File: src/rtl/systolic_pe_mac.sv
// Systolic MAC processing element: per-sample sequential signed multiply, TAPS-deep
// accumulation seeded by the upstream partial sum, one saturated word per frame.
module systolic_pe_mac #(
  parameter int WORDLENGTH = 16,
  parameter int TAPS       = 8,
  parameter int FRAC       = 15
) (
  input  logic                  clk30x,
  input  logic                  reset,
  input  logic                  in_valid,
  output logic                  in_ready,
  input  logic [WORDLENGTH-1:0] inputword,
  input  logic [WORDLENGTH-1:0] sum_in,
  input  logic                  coef_we,
  input  logic [5:0]            coef_addr,
  input  logic [WORDLENGTH-1:0] coef_data,
  output logic [WORDLENGTH-1:0] out_word,
  output logic                  out_valid,
  output logic                  out_sat,
  output logic [5:0]            tap_idx
);
  localparam int W  = WORDLENGTH;
  localparam int PW = 2 * W;
  localparam int AW = 2 * W + 6;
  localparam int CW = $clog2(W + 1);
  localparam int TI = $clog2(TAPS);

  typedef enum logic [1:0] {IDLE, MULT, ACC} state_t;

  state_t              state;
  logic [W-1:0]        coef [TAPS];
  logic [PW-1:0]       mcand, prod;
  logic [W-1:0]        mplier;
  logic                neg;
  logic [CW-1:0]       cnt;
  logic [W-1:0]        sum_lat;
  logic [AW-1:0]       acc;

  logic signed [PW-1:0] prod_s, p;
  logic [AW-1:0]        acc_nx;
  logic                 pos_ovf, neg_ovf;
  logic [W-1:0]         sat_word;

  // Magnitudes are W-bit unsigned, so -2^(W-1) maps cleanly to 2^(W-1).
  function automatic logic [W-1:0] mag(input logic [W-1:0] x);
    return x[W-1] ? (~x + 1'b1) : x;
  endfunction

  assign in_ready = (state == IDLE) && !reset;

  always_comb begin
    prod_s   = neg ? -$signed(prod) : $signed(prod);
    p        = prod_s >>> FRAC;
    acc_nx   = ((tap_idx == '0) ? {{(AW-W){sum_lat[W-1]}}, sum_lat} : acc)
             + {{(AW-PW){p[PW-1]}}, p};
    pos_ovf  = !acc_nx[AW-1] && (|acc_nx[AW-2:W-1]);
    neg_ovf  = acc_nx[AW-1] && !(&acc_nx[AW-2:W-1]);
    sat_word = acc_nx[W-1:0];
    if (pos_ovf) sat_word = {1'b0, {(W-1){1'b1}}};
    if (neg_ovf) sat_word = {1'b1, {(W-1){1'b0}}};
  end

  always_ff @(posedge clk30x) begin
    if (reset) begin
      state     <= IDLE;
      tap_idx   <= '0;
      acc       <= '0;
      out_word  <= '0;
      out_valid <= 1'b0;
      out_sat   <= 1'b0;
      mcand     <= '0;
      prod      <= '0;
      mplier    <= '0;
      neg       <= 1'b0;
      cnt       <= '0;
      sum_lat   <= '0;
      for (int i = 0; i < TAPS; i++) coef[i] <= '0;
    end else begin
      out_valid <= 1'b0;
      // The accept below reads the pre-write coefficient on a same-cycle race.
      if (coef_we && ({1'b0, coef_addr} < 7'(TAPS)))
        coef[coef_addr[TI-1:0]] <= coef_data;
      case (state)
        IDLE: if (in_valid) begin
          mcand  <= {{W{1'b0}}, mag(inputword)};
          mplier <= mag(coef[tap_idx[TI-1:0]]);
          neg    <= inputword[W-1] ^ coef[tap_idx[TI-1:0]][W-1];
          prod   <= '0;
          cnt    <= '0;
          if (tap_idx == '0) sum_lat <= sum_in;
          state  <= MULT;
        end
        MULT: begin
          if (mplier[0]) prod <= prod + mcand;
          mcand  <= mcand << 1;
          mplier <= mplier >> 1;
          cnt    <= cnt + 1'b1;
          if (cnt == CW'(W - 1)) state <= ACC;
        end
        ACC: begin
          acc <= acc_nx;
          if (tap_idx == 6'(TAPS - 1)) begin
            out_word  <= sat_word;
            out_sat   <= pos_ovf || neg_ovf;
            out_valid <= 1'b1;
            tap_idx   <= '0;
          end else begin
            tap_idx <= tap_idx + 1'b1;
          end
          state <= IDLE;
        end
        default: state <= IDLE;
      endcase
    end
  end
endmodule

File: config.mk
export PLATFORM = asap7
export DESIGN_NAME = systolic_pe_mac
export DESIGN_NICKNAME = d
export VERILOG_FILES = /design/src/rtl/systolic_pe_mac.sv
export SDC_FILE = /design/constraint.sdc
export NUM_CORES = 1
export LEC_CHECK = 0
export ABC_AREA = 1
export BUFFER_PORTS_ARGS = -buffer_cell BUFx2_ASAP7_75t_R
export CAP_MARGIN = 5
export CORE_MARGIN = 2
export CORE_UTILIZATION = 46
export CORNER = BC
export DETAILED_ROUTE_END_ITERATION = 10
export SETUP_SLACK_MARGIN = 15.0
export SLEW_MARGIN = 0
export SYNTH_ARGS = -nofsm -noshare
export SYNTH_HDL_FRONTEND = slang
export SYNTH_SLANG_ARGS = --single-unit
File: constraint.sdc
# times in ps, capacitances in fF
create_clock -name clk30x -period 590 [get_ports clk30x]
set_clock_uncertainty 10 [all_clocks]
set_input_delay 29.5 -clock clk30x [delete_from_list [all_inputs] [get_ports clk30x]]
set_output_delay 29.5 -clock clk30x [all_outputs]
set_load 2 [all_outputs]
# Word-level counts from Yosys, hierarchy flattened
# Memory sizes are Yosys's and may differ from the RTL's. A register that Yosys moved wholly into a read port is not among the register bits.
# Index checks and enable logic that the tools add are counted.
[word_totals] regBits=166 elab_cells=83 ram_bits=128 mem_count=1
[memory_table] memory="coef" words=8 word_bits=16 rd=1 rd_clocked_by_memory_dff=1 wr=8 line_no="31" source="logic [W-1:0] coef [TAPS];"
[op_classes] add_sub_neg=7 magnitude_cmp=1 reduce_logical=21 mux=30 n_eq_ne=7 n_bitwise=4
[ops] operator="32-bit 2-to-1 mux" n=4
[ops] operator="32-bit one-hot mux with 2 select lines" n=2
[ops] operator="16-bit 2-to-1 mux" n=6
[ops] operator="38-bit adder" n=1
[ops] operator="38-bit 2-to-1 mux" n=1
[ops] operator="16-bit by 1-bit adder with 16-bit output, second input constant" n=2
[ops] operator="32-bit adder" n=1
[ops] operator="32-bit negation" n=1
[ops] operator="16-bit NOT" n=2
[ops] operator="16-bit one-hot mux with 2 select lines" n=1
[ops] operator="22-bit AND reduction" n=1
[ops] operator="22-bit OR reduction" n=1
[ops] operator="16-bit OR reduction" n=1
[ops] operator="5-bit one-hot mux with 2 select lines" n=1
[ops] operator="3-bit 2-to-1 mux" n=3
[ops] operator="2-bit AND reduction" n=4
[ops] operator="1-bit 2-to-1 mux" n=7
[ops] operator="6-bit by 1-bit adder with 6-bit output, second input constant" n=1
[ops] operator="6-bit by 3-bit equality test with 1-bit output, second input constant" n=1
[ops] operator="6-bit logical NOT" n=1
[ops] operator="6-bit by 4-bit < comparator with 1-bit output, second input constant" n=1
[ops] operator="6-bit 2-to-1 mux" n=1
[ops] operator="2-bit != test, second input constant" n=3
[ops] operator="3-bit AND reduction" n=2
[ops] operator="15 further kinds" n=21

# Logic depth before layout (Yosys ltp)
# Gate-level depths: netlist of the first run.
[logic_depth] word_depth=7 ltp_mapped=27 ltp_nobuf=25

# Least setup slack after synthesis of the first run
# No wires, ideal clock.
[synth_path] path_type="reg-to-reg" start="register prod[1]" end="register out_word[1]" path_stages_with_launch=25 setup_ps=14.8 synth_period_minus_slack_ps=470.2 path_slack_ps=119.8 n_path_buf=3 required_ps=565.2 t_arrival_ps=445.4 path_cell_list="DFFHQNx1 NAND2x2 NOR2x2 NAND2x2 NOR2x2 AOI21x1 NOR2x2 AOI21x1 BUFx6f BUFx12f OAI21x1 NAND2x2 NOR2x2 NAND2x1 OAI21x1 NOR2x1 AOI21x1 XOR2x2 NOR2x1 NAND2x1 NOR3x1 NAND2x2 BUFx6f AOI21x1 OAI21x1"
[synth_via] elab_chain_len=7
[synth_lines] item="start, declared" line_no="32" source="logic [PW-1:0] mcand, prod;"
[synth_lines] item="start signal, assigned" line_no="94" source="if (mplier[0]) prod <= prod + mcand;"
[synth_lines] item="32-bit negation *" line_no="52" source="prod_s = neg ? -$signed(prod) : $signed(prod);"
[synth_lines] item="32-bit 2-to-1 mux *" line_no="52"
[synth_lines] item="38-bit adder *" line_no="55" source="+ {{(AW-PW){p[PW-1]}}, p};"
[synth_lines] item="22-bit OR reduction (tied with other cells)" line_no="56" source="pos_ovf = !acc_nx[AW-1] && (|acc_nx[AW-2:W-1]);"
[synth_lines] item="1-bit logical AND / 1-bit logical NOT (equally long branches)" line_no="56, 57"
[synth_lines] item="16-bit 2-to-1 mux / 1-bit logical AND (equally long branches)" line_no="59, 57"
[synth_lines] item="16-bit 2-to-1 mux *" line_no="60" source="if (neg_ovf) sat_word = {1'b1, {(W-1){1'b0}}};"
[synth_lines] item="end signal, assigned" line_no="103" source="out_word <= sat_word;"
[synth_lines] item="end, declared" line_no="17" source="output logic [WORDLENGTH-1:0] out_word,"
# Mark *: on every way between the ends. The rest lies on a longest branch, timed or not.
# A chain may end at the register's enable or synchronous reset.

# Worst setup path after layout of the first run
[layout_path] start="register prod[16]" end="register out_word[0]"
[layout_via] elab_chain_len=7
[layout_lines] item="32-bit negation" line_no="52"
[layout_lines] item="32-bit 2-to-1 mux *" line_no="52"
[layout_lines] item="38-bit adder *" line_no="55"
[layout_lines] item="22-bit OR reduction (tied with other cells)" line_no="56"
[layout_lines] item="1-bit logical AND / 1-bit logical NOT (equally long branches)" line_no="56, 57"
[layout_lines] item="16-bit 2-to-1 mux / 1-bit logical AND (equally long branches)" line_no="59, 57"
[layout_lines] item="16-bit 2-to-1 mux *" line_no="60"
# Marks and branches as above.

==> flow_metrics.env, run 1 <==
export IMPL_status="completed"
export IMPL_die_area_um2=922
export IMPL_yosysUniqueCellTypes=46
export IMPL_vias_per_cell=7.72
export IMPL_numClockSinks=297
export IMPL_final_area_um2=340
export IMPL_portBuffers=82
export IMPL_yosys_top_cells_area="DFFHQNx1 27%, AOI21x1 8.2%, AO21x1 7.5%"
export IMPL_power_density_mw_per_mm2=4990
export IMPL_hpwl_um=5840
export IMPL_slew_viol_final=0
export IMPL_drc=0
export IMPL_worstPathRequired_ps=642
export IMPL_power_switching_uw=486
export IMPL_cts_buffers=18
export IMPL_combPwrFrac=0.172
export IMPL_regToRegSetupSlack_ps=37
export IMPL_swShare=0.286
export IMPL_internal_power_uw=1210
export IMPL_routed_via_count=24200
export IMPL_synth_area_um2=320
export IMPL_grt_pass1_wl_um=12000
export IMPL_placementRows=97
export IMPL_grt_ovfl_total=0
export IMPL_start_util=0.464
export IMPL_reg2reg_from="prod[16]"
export IMPL_grt_total_usage=0.0990
export IMPL_dieWidth_um=30.4
export IMPL_p_leak_uw=0.222
export IMPL_grt_pass1_vias=22100
export IMPL_post_cts_setup_buffers=0
export IMPL_first_pass_iters=4
export IMPL_cp_common_cell="NOR2x1"
export IMPL_slowest_stage="DFFHQNx1"
export IMPL_gp_congestion=0.619
export IMPL_whs_ps=4.05
export IMPL_fmax_ghz=1.81
export IMPL_netlist_area_leader_share=0.271
export IMPL_max_slew_margin_rel=0.291
export IMPL_io_pins=83
export IMPL_rsz0062_at_grt="no"
export IMPL_reg2reg_to="out_word[0]"
export IMPL_synthArstFlopShare=0
export IMPL_synth_top_flop_cell="DFFHQNx1"
export IMPL_drt_first_iter_violations=450
export IMPL_final_setup_tns_ps=0
export IMPL_core_um2=689
export IMPL_grt_max_degree=65
export IMPL_layout_min_cycle_time_ps=553
export IMPL_placed_cell_area_um2=322
export IMPL_r2r_cells=22
export IMPL_min_to="sum_lat[11]"
export IMPL_yosysSeqAreaShare=0.271
export IMPL_htree_levels=1
export IMPL_multiInputGateArea_um2=200
export IMPL_cp_slowest_stage_delay_ps=59
export IMPL_cp_end_kind="flop"
export IMPL_fin_nets=2944
export IMPL_syn2layout_area_growth_pct=6.50
export IMPL_cts_root_buf="BUFx8"
export IMPL_worstMarginPinSlew_ps=227
export IMPL_syn_area_per_cell_um2=0.116
export IMPL_yosysMostFrequentCell="INVx1"
export IMPL_antenna_left=0
export IMPL_pwr_share_seq=0.465
export IMPL_ff_latch_area_um2=86.6
export IMPL_finalCritPeriodShare=0.938
export IMPL_yosys_register_bits=297
export IMPL_fillers=3683
export IMPL_syn_inst=2760
export IMPL_path_cells="NAND2x1 > NOR2x1 > NAND2x1 > NOR2x1 > AOI21x1 > INVx1 > AOI21x1 > OAI21x1 > NAND2x1 > NOR2x1 > AOI21x1 > NOR2x1 > NOR2x1 > OAI21x1 > XOR2x2 > NOR2x1 > NAND2x1 > NOR2x1 > NAND3x1 > OAI21x1 > NAND2x2 > OAI21x1"
export IMPL_die_h_um=30.4
export IMPL_min_delay_path_class="input pin to flop"
export IMPL_cts_tree="built"
export IMPL_clkTransAtPathRegs_ps=13
export IMPL_clock_path_buffers=3
export IMPL_path_class="flop to flop"
export IMPL_path_max_fanout=15
export IMPL_yosys_area_top_type="DFFHQNx1"
export IMPL_min_from="sum_in[11]"
export IMPL_setup_viol=0
export IMPL_syn_num_nets=2821
export IMPL_hold_viol=0
export IMPL_worst_ir_drop_vdd_mv=2.38
export IMPL_worstSkewPairLatency_ps=71
export IMPL_ys_warnings_count=1
export IMPL_synthTopCellsByCount="437 x INVx1, 297 x DFFHQNx1, 273 x AO21x1, 272 x NAND2x1, 224 x AOI21x1"
export IMPL_routedWlPerCell_um=2.50
export IMPL_wirelength_um=7860
export IMPL_antenna_cells=0
export IMPL_pwr_share_clk=0.363
export IMPL_cp_arrival_ps=605
export IMPL_hold_depth=5
export IMPL_worst_setup_path_start_kind="flop"
export IMPL_drive_above_1_share=0.234
export IMPL_final_util=0.494
export IMPL_maxCapViolations=0
worst max-delay path by stage:
stage                   from     endpoint  slack (ps)  depth (start not counted)
floorplan            prod[1]  out_word[1]         120                         24
global placement    prod[16]  out_word[4]          50                         22
detailed placement  prod[16]  out_word[4]          41                         22
CTS                 prod[16]  out_word[0]          43                         22
global route        prod[16]  out_word[3]          18                         22
finish              prod[16]  out_word[0]          37                         22
cells by family (layout without fill, tap and decap cells):
family | count (synthesis) | count (layout) | share of synthesized area
adder cells (fa/ha/maj) | 8 | 8 | 0.00397
AND/OR/NAND/NOR | 759 | 759 | 0.235
flip-flops | 297 | 297 | 0.271
buffers and inverters | 599 | 733 | 0.103
XOR/XNOR | 84 | 84 | 0.0422
AO/OA/AOI/OAI | 1013 | 1013 | 0.345
power by group through the flow:
stage	Clock, µW	Combinational (µW)	Sequential (µW)
floorplan	0	238	810
global placement	0	269	815
detailed placement	0	271	816
CTS	623	292	791
global route	645	305	790
finish	617	293	790
layer usage:
layer  share of wire  global-route usage  vias to the layer above  wire length (µm)
M7                 0                   0                        -                 0
M6                 0                   0                        0                 0
M5             0.028              0.0191                        0               223
M4             0.082              0.0165                      138               647
M3              0.51               0.213                     1223              4000
M2              0.38               0.228                    13400              2990
M1                 -                   -                     9467                 -
cells in the final DEF, fill, tap and decap left out, types with 45 or more instances in the layout:
cell / Yosys / routed
OAI21x1: 201 / 201
INVx1: 437 / 436
AOI21x1: 224 / 224
AND2x2: 88 / 88
NAND2x1: 272 / 272
AO32x1: 161 / 161
XOR2x2: 79 / 79
NOR2x1: 222 / 222
OA21x2: 80 / 80
DFFHQNx1: 297 / 297
AO21x1: 273 / 273
BUFx2: 127 / 229
NAND2x2: 45 / 45
through the flow:
stage | setup slack [ps] | cells | total power [µW]
2_1_floorplan | 120 | 2760 | 1050
3_3_place_gp | 49.7 | 2961 | 1080
3_5_place_dp | 40.6 | 2962 | 1090
4_1_cts | 42.6 | 3137 | 1710
5_1_grt | 18.5 | 3137 | 1740
6_report | 36.8 | 3137 | 1700
worst max-delay path: cells and delay by family (launching register included):
| kind | cells | cell delay (ps) |
|---|---|---|
| XOR/XNOR | 1 | 32 |
| flip-flops | 1 | 59 |
| AND/OR/NAND/NOR | 13 | 256 |
| buffers and inverters | 1 | 22 |
| AO/OA/AOI/OAI | 7 | 151 |
repair_timing:
action                    CTS  global route
gates resized for setup     0             0
hold buffers              144             0
hold endpoints to repair  177             0
sequential cells by signal, summed over array words and instances (netlist names), named ones only:
register and flops:
out_sat 1, prod 32, mplier 16, mcand 32, tap_idx 6, out_word 16
out_valid 1, acc 38, coef 128, state 2, sum_lat 16, cnt 5
neg 1
area by class of cell:
cell class | instances | area share
multi-input cells | 1864 | 0.588
flip-flops and latches | 297 | 0.254
inverters | 446 | 0.0579
repair buffers | 256 | 0.0570
well taps | 243 | 0.0208
clock buffers | 26 | 0.0197
clock inverters | 5 | 0.00227
(Power assumes the default switching activity.)
==> run 2, diff against run 1 <==
==> constraint.sdc (replaced) <==
# times in ps, capacitances in fF
create_clock -name clk30x -period 540 [get_ports clk30x]
set_clock_uncertainty 10 [all_clocks]
set_input_delay 27 -clock clk30x [delete_from_list [all_inputs] [get_ports clk30x]]
set_output_delay 27 -clock clk30x [all_outputs]
set_load 2 [all_outputs]
==> run 2 against run 1 <==
- first-iteration DRC count rose by 20%
- clock-buffer cell count decreased by 1
- setup slack got worse by 5.8 ps
- fmax is 8.7% higher
- highest routed layer is now M6
==> flow_metrics.env, run 2 (synthesized netlist as in run 1, its figures left out) <==
export IMPL_antenna_left=0
export IMPL_max_slew_margin_rel=0.323
export IMPL_fin_nets=2987
export IMPL_start_util=0.464
export IMPL_cts_tree="built"
export IMPL_cts_root_buf="BUFx8"
export IMPL_path_max_fanout=13
export IMPL_htree_levels=1
export IMPL_power_density_mw_per_mm2=5440
export IMPL_path_class="flop to flop"
export IMPL_io_pins=83
export IMPL_cp_end_kind="flop"
export IMPL_layout_min_cycle_time_ps=509
export IMPL_vias_per_cell=7.65
export IMPL_worstSkewPairLatency_ps=73
export IMPL_routedWlPerCell_um=2.47
export IMPL_regMostFlops="coef"
export IMPL_clkTransAtPathRegs_ps=15
export IMPL_grt_total_usage=0.0988
export IMPL_regToRegSetupSlack_ps=31
export IMPL_p_leak_uw=0.227
export IMPL_dieWidth_um=30.4
export IMPL_grt_pass1_vias=22300
export IMPL_final_cell_mix="436 x INVx1, 295 x DFFHQNx1, 273 x AO21x1"
export IMPL_grt_ovfl_total=0
export IMPL_multiInputGateArea_um2=200
export IMPL_numClockSinks=297
export IMPL_worst_ir_drop_vdd_mv=3.05
export IMPL_clock_path_buffers=3
export IMPL_status="completed"
export IMPL_min_from="reset"
export IMPL_top_regs="coef (128), acc (38)"
export IMPL_final_area_um2=345
export IMPL_slew_viol_final=0
export IMPL_antenna_cells=0
export IMPL_finalCritPeriodShare=0.943
export IMPL_cts_buffers=18
export IMPL_ff_latch_area_um2=86.6
export IMPL_worstPathRequired_ps=590
export IMPL_drive_above_1_share=0.246
export IMPL_grt_max_degree=65
export IMPL_first_pass_iters=4
export IMPL_fmax_ghz=1.96
export IMPL_startpoint="prod[18]"
export IMPL_placementRows=97
export IMPL_wirelength_um=7850
export IMPL_die_h_um=30.4
export IMPL_grt_pass1_wl_um=12000
export IMPL_core_um2=689
export IMPL_routed_via_count=24300
export IMPL_maxCapViolations=0
export IMPL_finalPower_uw=1870
export IMPL_reg2reg_from="prod[18]"
export IMPL_drt_first_iter_violations=540
export IMPL_setup_viol=0
export IMPL_final_setup_tns_ps=0
export IMPL_worst_setup_path_start_kind="flop"
export IMPL_min_delay_path_class="input pin to flop"
export IMPL_portBuffers=82
export IMPL_gp_congestion=0.617
export IMPL_rsz0062_at_grt="no"
export IMPL_final_util=0.500
export IMPL_placed_cell_area_um2=324
export IMPL_worstMarginPinSlew_ps=217
export IMPL_drc=0
export IMPL_syn2layout_area_growth_pct=7.80
export IMPL_die_area_um2=922
export IMPL_hold_viol=0
export IMPL_fillers=3742
export IMPL_hpwl_um=5840
export IMPL_cp_arrival_ps=559
export IMPL_final_common_cell="INVx1"
export IMPL_largest_register_ffs=128
-- run 2: changes by cell type in the layout (fill, tap and decap cells not counted), sizes merged --
| cell | change |
|---|---|
| CKINVDC | +1 |
| INV | +1 |
| BUF | +42 |
-- run 2: power by group --
part / total [µW] / internal [µW] / switching, µW
Sequential: 862 / 847 / 15.1
Clock: 685 / 356 / 330
Combinational: 327 / 127 / 200
-- run 2: per-stage QoR --
| stage | std cells | setup WS, ps | hold WS [ps] |
|---|---|---|---|
| floorplan | 2760 | 69.8 | 22.2 |
| global placement | 2978 | 21.0 | 29.9 |
| detailed placement | 2978 | 14.0 | 30.4 |
| CTS | 3173 | 17.6 | 0.167 |
| global route | 3181 | 17.2 | 0.712 |
| finish | 3181 | 31.0 | 3.12 |
-- run 2: per-layer routing --
| metal | vias up | GRT usage | share of wire | routed length (µm) |
|---|---|---|---|---|
| M1 | 9553 | - | - | - |
| M2 | 13600 | 0.231 | 0.39 | 3060 |
| M3 | 1111 | 0.213 | 0.51 | 4020 |
| M4 | 97 | 0.0169 | 0.080 | 624 |
| M5 | 2 | 0.0140 | 0.017 | 137 |
| M6 | 0 | 0 | 0.00038 | 3 |
| M7 | - | 0 | 0 | 0 |
-- run 2: worst paths after layout --
| check | to | cells after the start |
|---|---|---|
| hold reg to reg | acc[20] | 1 |
| setup / recovery | out_word[3] | 23 |
| setup reg to reg | out_word[3] | 23 |
| hold / removal | tap_idx[5] | 4 |
-- run 2: final cells by class --
type / count / share of cell area
flip-flops and latches: 297 / 0.251
multi-input cells: 1864 / 0.581
inverters: 446 / 0.0572
well taps: 243 / 0.0206
clock buffers: 25 / 0.0191
clock inverters: 7 / 0.00381
repair buffers: 299 / 0.0669
-- run 2: critical path: stages, from the launching register on --
cell	delay, ps
DFFHQNx1	57
NAND2x1	20
INVx1	10
NAND2x1	19
NOR3x1	25
NAND3x1	21
AOI21x1	42
BUFx3	36
OAI21x1	20
NAND2x2	18
NOR2x2	21
NAND2x2	13
NOR2x1	17
NAND2x1	14
INVx2	8
OAI21x1	12
NAND3x1	17
NAND2x2	13
NAND3x1	16
NOR3x1	16
NAND2x2	15
BUFx6f	17
AOI21x1	10
OAI21x1	12
-- run 2: what timing repair did --
action / in CTS / in global routing
pin swaps: 1 / 3
hold buffers: 161 / 1
gates resized for setup: 0 / 3
setup buffers: 2 / 7
gates cloned: 0 / 0
hold endpoints to repair: 163 / 1
setup endpoints to repair: 5 / 16
==> run 3, diff against run 2 <==
--- a/config.mk
+++ b/config.mk
@@ -7,11 +7,12 @@
 export LEC_CHECK = 0
 export ABC_AREA = 1
 export BUFFER_PORTS_ARGS = -buffer_cell BUFx2_ASAP7_75t_R
-export CAP_MARGIN = 5
+export CAP_MARGIN = 20
 export CORE_MARGIN = 2
 export CORE_UTILIZATION = 46
 export CORNER = BC
 export DETAILED_ROUTE_END_ITERATION = 10
+export REMOVE_ABC_BUFFERS = 1
 export SETUP_SLACK_MARGIN = 15.0
 export SLEW_MARGIN = 0
 export SYNTH_ARGS = -nofsm -noshare
==> run 3 against run 2 <==
- cell area increased by 0.18%
- first-iteration DRC count is 18% lower
- non-clock buffer count increased by 5
- critical endpoint is now out_word[13]
==> flow_metrics.env, run 3 (synthesized netlist as in run 1, its figures left out) <==
export IMPL_drc=0
export IMPL_dieWidth_um=30.4
export IMPL_slowest_stage="DFFHQNx1"
export IMPL_grt_ovfl_total=0
export IMPL_fillers=3663
export IMPL_worstSkewPairLatency_ps=70
export IMPL_reg2reg_from="prod[1]"
export IMPL_hold_viol=0
export IMPL_fin_nets=2993
export IMPL_max_slew_margin_rel=0.296
export IMPL_setup_viol=0
export IMPL_min_to="sum_lat[9]"
export IMPL_final_cells=3188
export IMPL_drive_above_1_share=0.248
export IMPL_hpwl_um=5800
export IMPL_cts_root_buf="BUFx8"
export IMPL_path_delay_family="simple AND/OR/NAND/NOR gates"
export IMPL_dpl_cell_count=2974
export IMPL_wl_m4_um=587
export IMPL_portBuffers=82
export IMPL_io_pins=83
export IMPL_min_from="sum_in[9]"
export IMPL_antenna_left=0
export IMPL_cp_arrival_ps=562
export IMPL_gp_congestion=0.603
export IMPL_slew_viol_final=0
export IMPL_p_leak_uw=0.227
export IMPL_finalCritPeriodShare=0.941
export IMPL_wirelength_um=7830
export IMPL_clock_path_buffers=3
export IMPL_die_area_um2=922
export IMPL_grt_pass1_vias=22400
export IMPL_final_cell_mix="436 x INVx1, 293 x DFFHQNx1, 273 x AO21x1"
export IMPL_routed_via_count=24100
export IMPL_core_um2=689
export IMPL_cts_tree="built"
export IMPL_vias_per_cell=7.56
export IMPL_worst_setup_path_start_kind="flop"
export IMPL_path_class="flop to flop"
export IMPL_r2r_cells=25
export IMPL_hold_depth=5
export IMPL_start_util=0.464
export IMPL_min_delay_path_class="input pin to flop"
export IMPL_grt_total_usage=0.0988
export IMPL_cp_end_kind="flop"
export IMPL_layout_min_cycle_time_ps=508
export IMPL_cp_slowest_stage_delay_ps=51
export IMPL_m2_length_um=3010
export IMPL_worstMarginPinSlew_ps=225
export IMPL_maxCapViolations=0
export IMPL_reg2reg_to="out_word[13]"
export IMPL_largest_register_ffs=128
export IMPL_routedWlPerCell_um=2.46
export IMPL_top_regs="coef (128), acc (38)"
export IMPL_regMostFlops="coef"
export IMPL_cp_buffers_inverters=4
export IMPL_grt_pass1_wl_um=12000
export IMPL_worstPathRequired_ps=594
export IMPL_final_area_um2=345
export IMPL_clkTransAtPathRegs_ps=14
export IMPL_fmax_ghz=1.97
export IMPL_rsz0062_at_grt="no"
export IMPL_first_pass_iters=4
export IMPL_grt_max_degree=65
export IMPL_numClockSinks=297
export IMPL_regToRegSetupSlack_ps=32
export IMPL_worst_ir_drop_vdd_mv=4.10
export IMPL_placed_cell_area_um2=323
export IMPL_status="completed"
export IMPL_wl_m3_um=4080
export IMPL_path_max_fanout=15
export IMPL_antenna_cells=0
export IMPL_power_density_mw_per_mm2=5550
export IMPL_placementRows=97
export IMPL_syn2layout_area_growth_pct=8.00
export IMPL_htree_levels=1
export IMPL_drt_first_iter_violations=444
export IMPL_cts_buffers=19
export IMPL_die_h_um=30.4
export IMPL_final_common_cell="INVx1"
## run 3: worst max path at each step
stage,startpoint,end,depth (start not counted)
after floorplan,flop,mplier[12],15
after global placement,prod[13],out_word[1],24
after detailed placement,prod[5],out_word[1],24
after CTS,prod[13],out_word[1],24
after global routing,prod[1],out_word[11],25
final,prod[1],out_word[13],25
## run 3: through the flow
step	utilization	hold slack (ps)	TNS (ps)	total power, µW	worst slack, ps
floorplan	-	11.7	-442	1130	-36.1
global placement	0.470	30.0	0	1190	33.9
detailed placement	0.470	31.0	0	1190	27.1
CTS	0.499	0.154	0	1920	19.5
global route	0.501	2.20	0	1960	15.3
finish	0.501	4.08	0	1910	31.9
## run 3: tightest hold or removal path, cell delays in order
cell and delay, ps:
BUFx2 10, BUFx2 12, BUFx2 12, OA211x2 20, BUFx2 13
## run 3: layout make-up
cell class              instances  area [µm²]  share of cell area
inverters                     446        19.7              0.0571
flip-flops and latches        297        86.7               0.251
clock inverters                 6       0.933             0.00270
repair buffers                304        23.3              0.0675
clock buffers                  28        7.38              0.0214
multi-input cells            1864         200               0.580
well taps                     243        7.09              0.0205
## run 3: repair_timing
| item | 4_1_cts | 5_1_grt |
|---|---|---|
| resized for setup | 0 | 4 |
| hold buffers | 169 | 0 |
| endpoints found under the hold margin | 163 | 0 |
| setup buffers | 0 | 11 |
| endpoints found under the setup margin | 0 | 16 |
## run 3: metal layers
metal,up-vias,share of wire,track usage
M6,0,0,0
M7,-,0,0
M4,97,0.075,0.0126
M1,9568,-,-
M2,13400,0.38,0.230
M3,1092,0.52,0.218
M5,0,0.019,0.0131
## run 3: where the power goes
group,internal (µW),switching (µW)
logic,127,199
registers,847,14.4
clock network,392,333
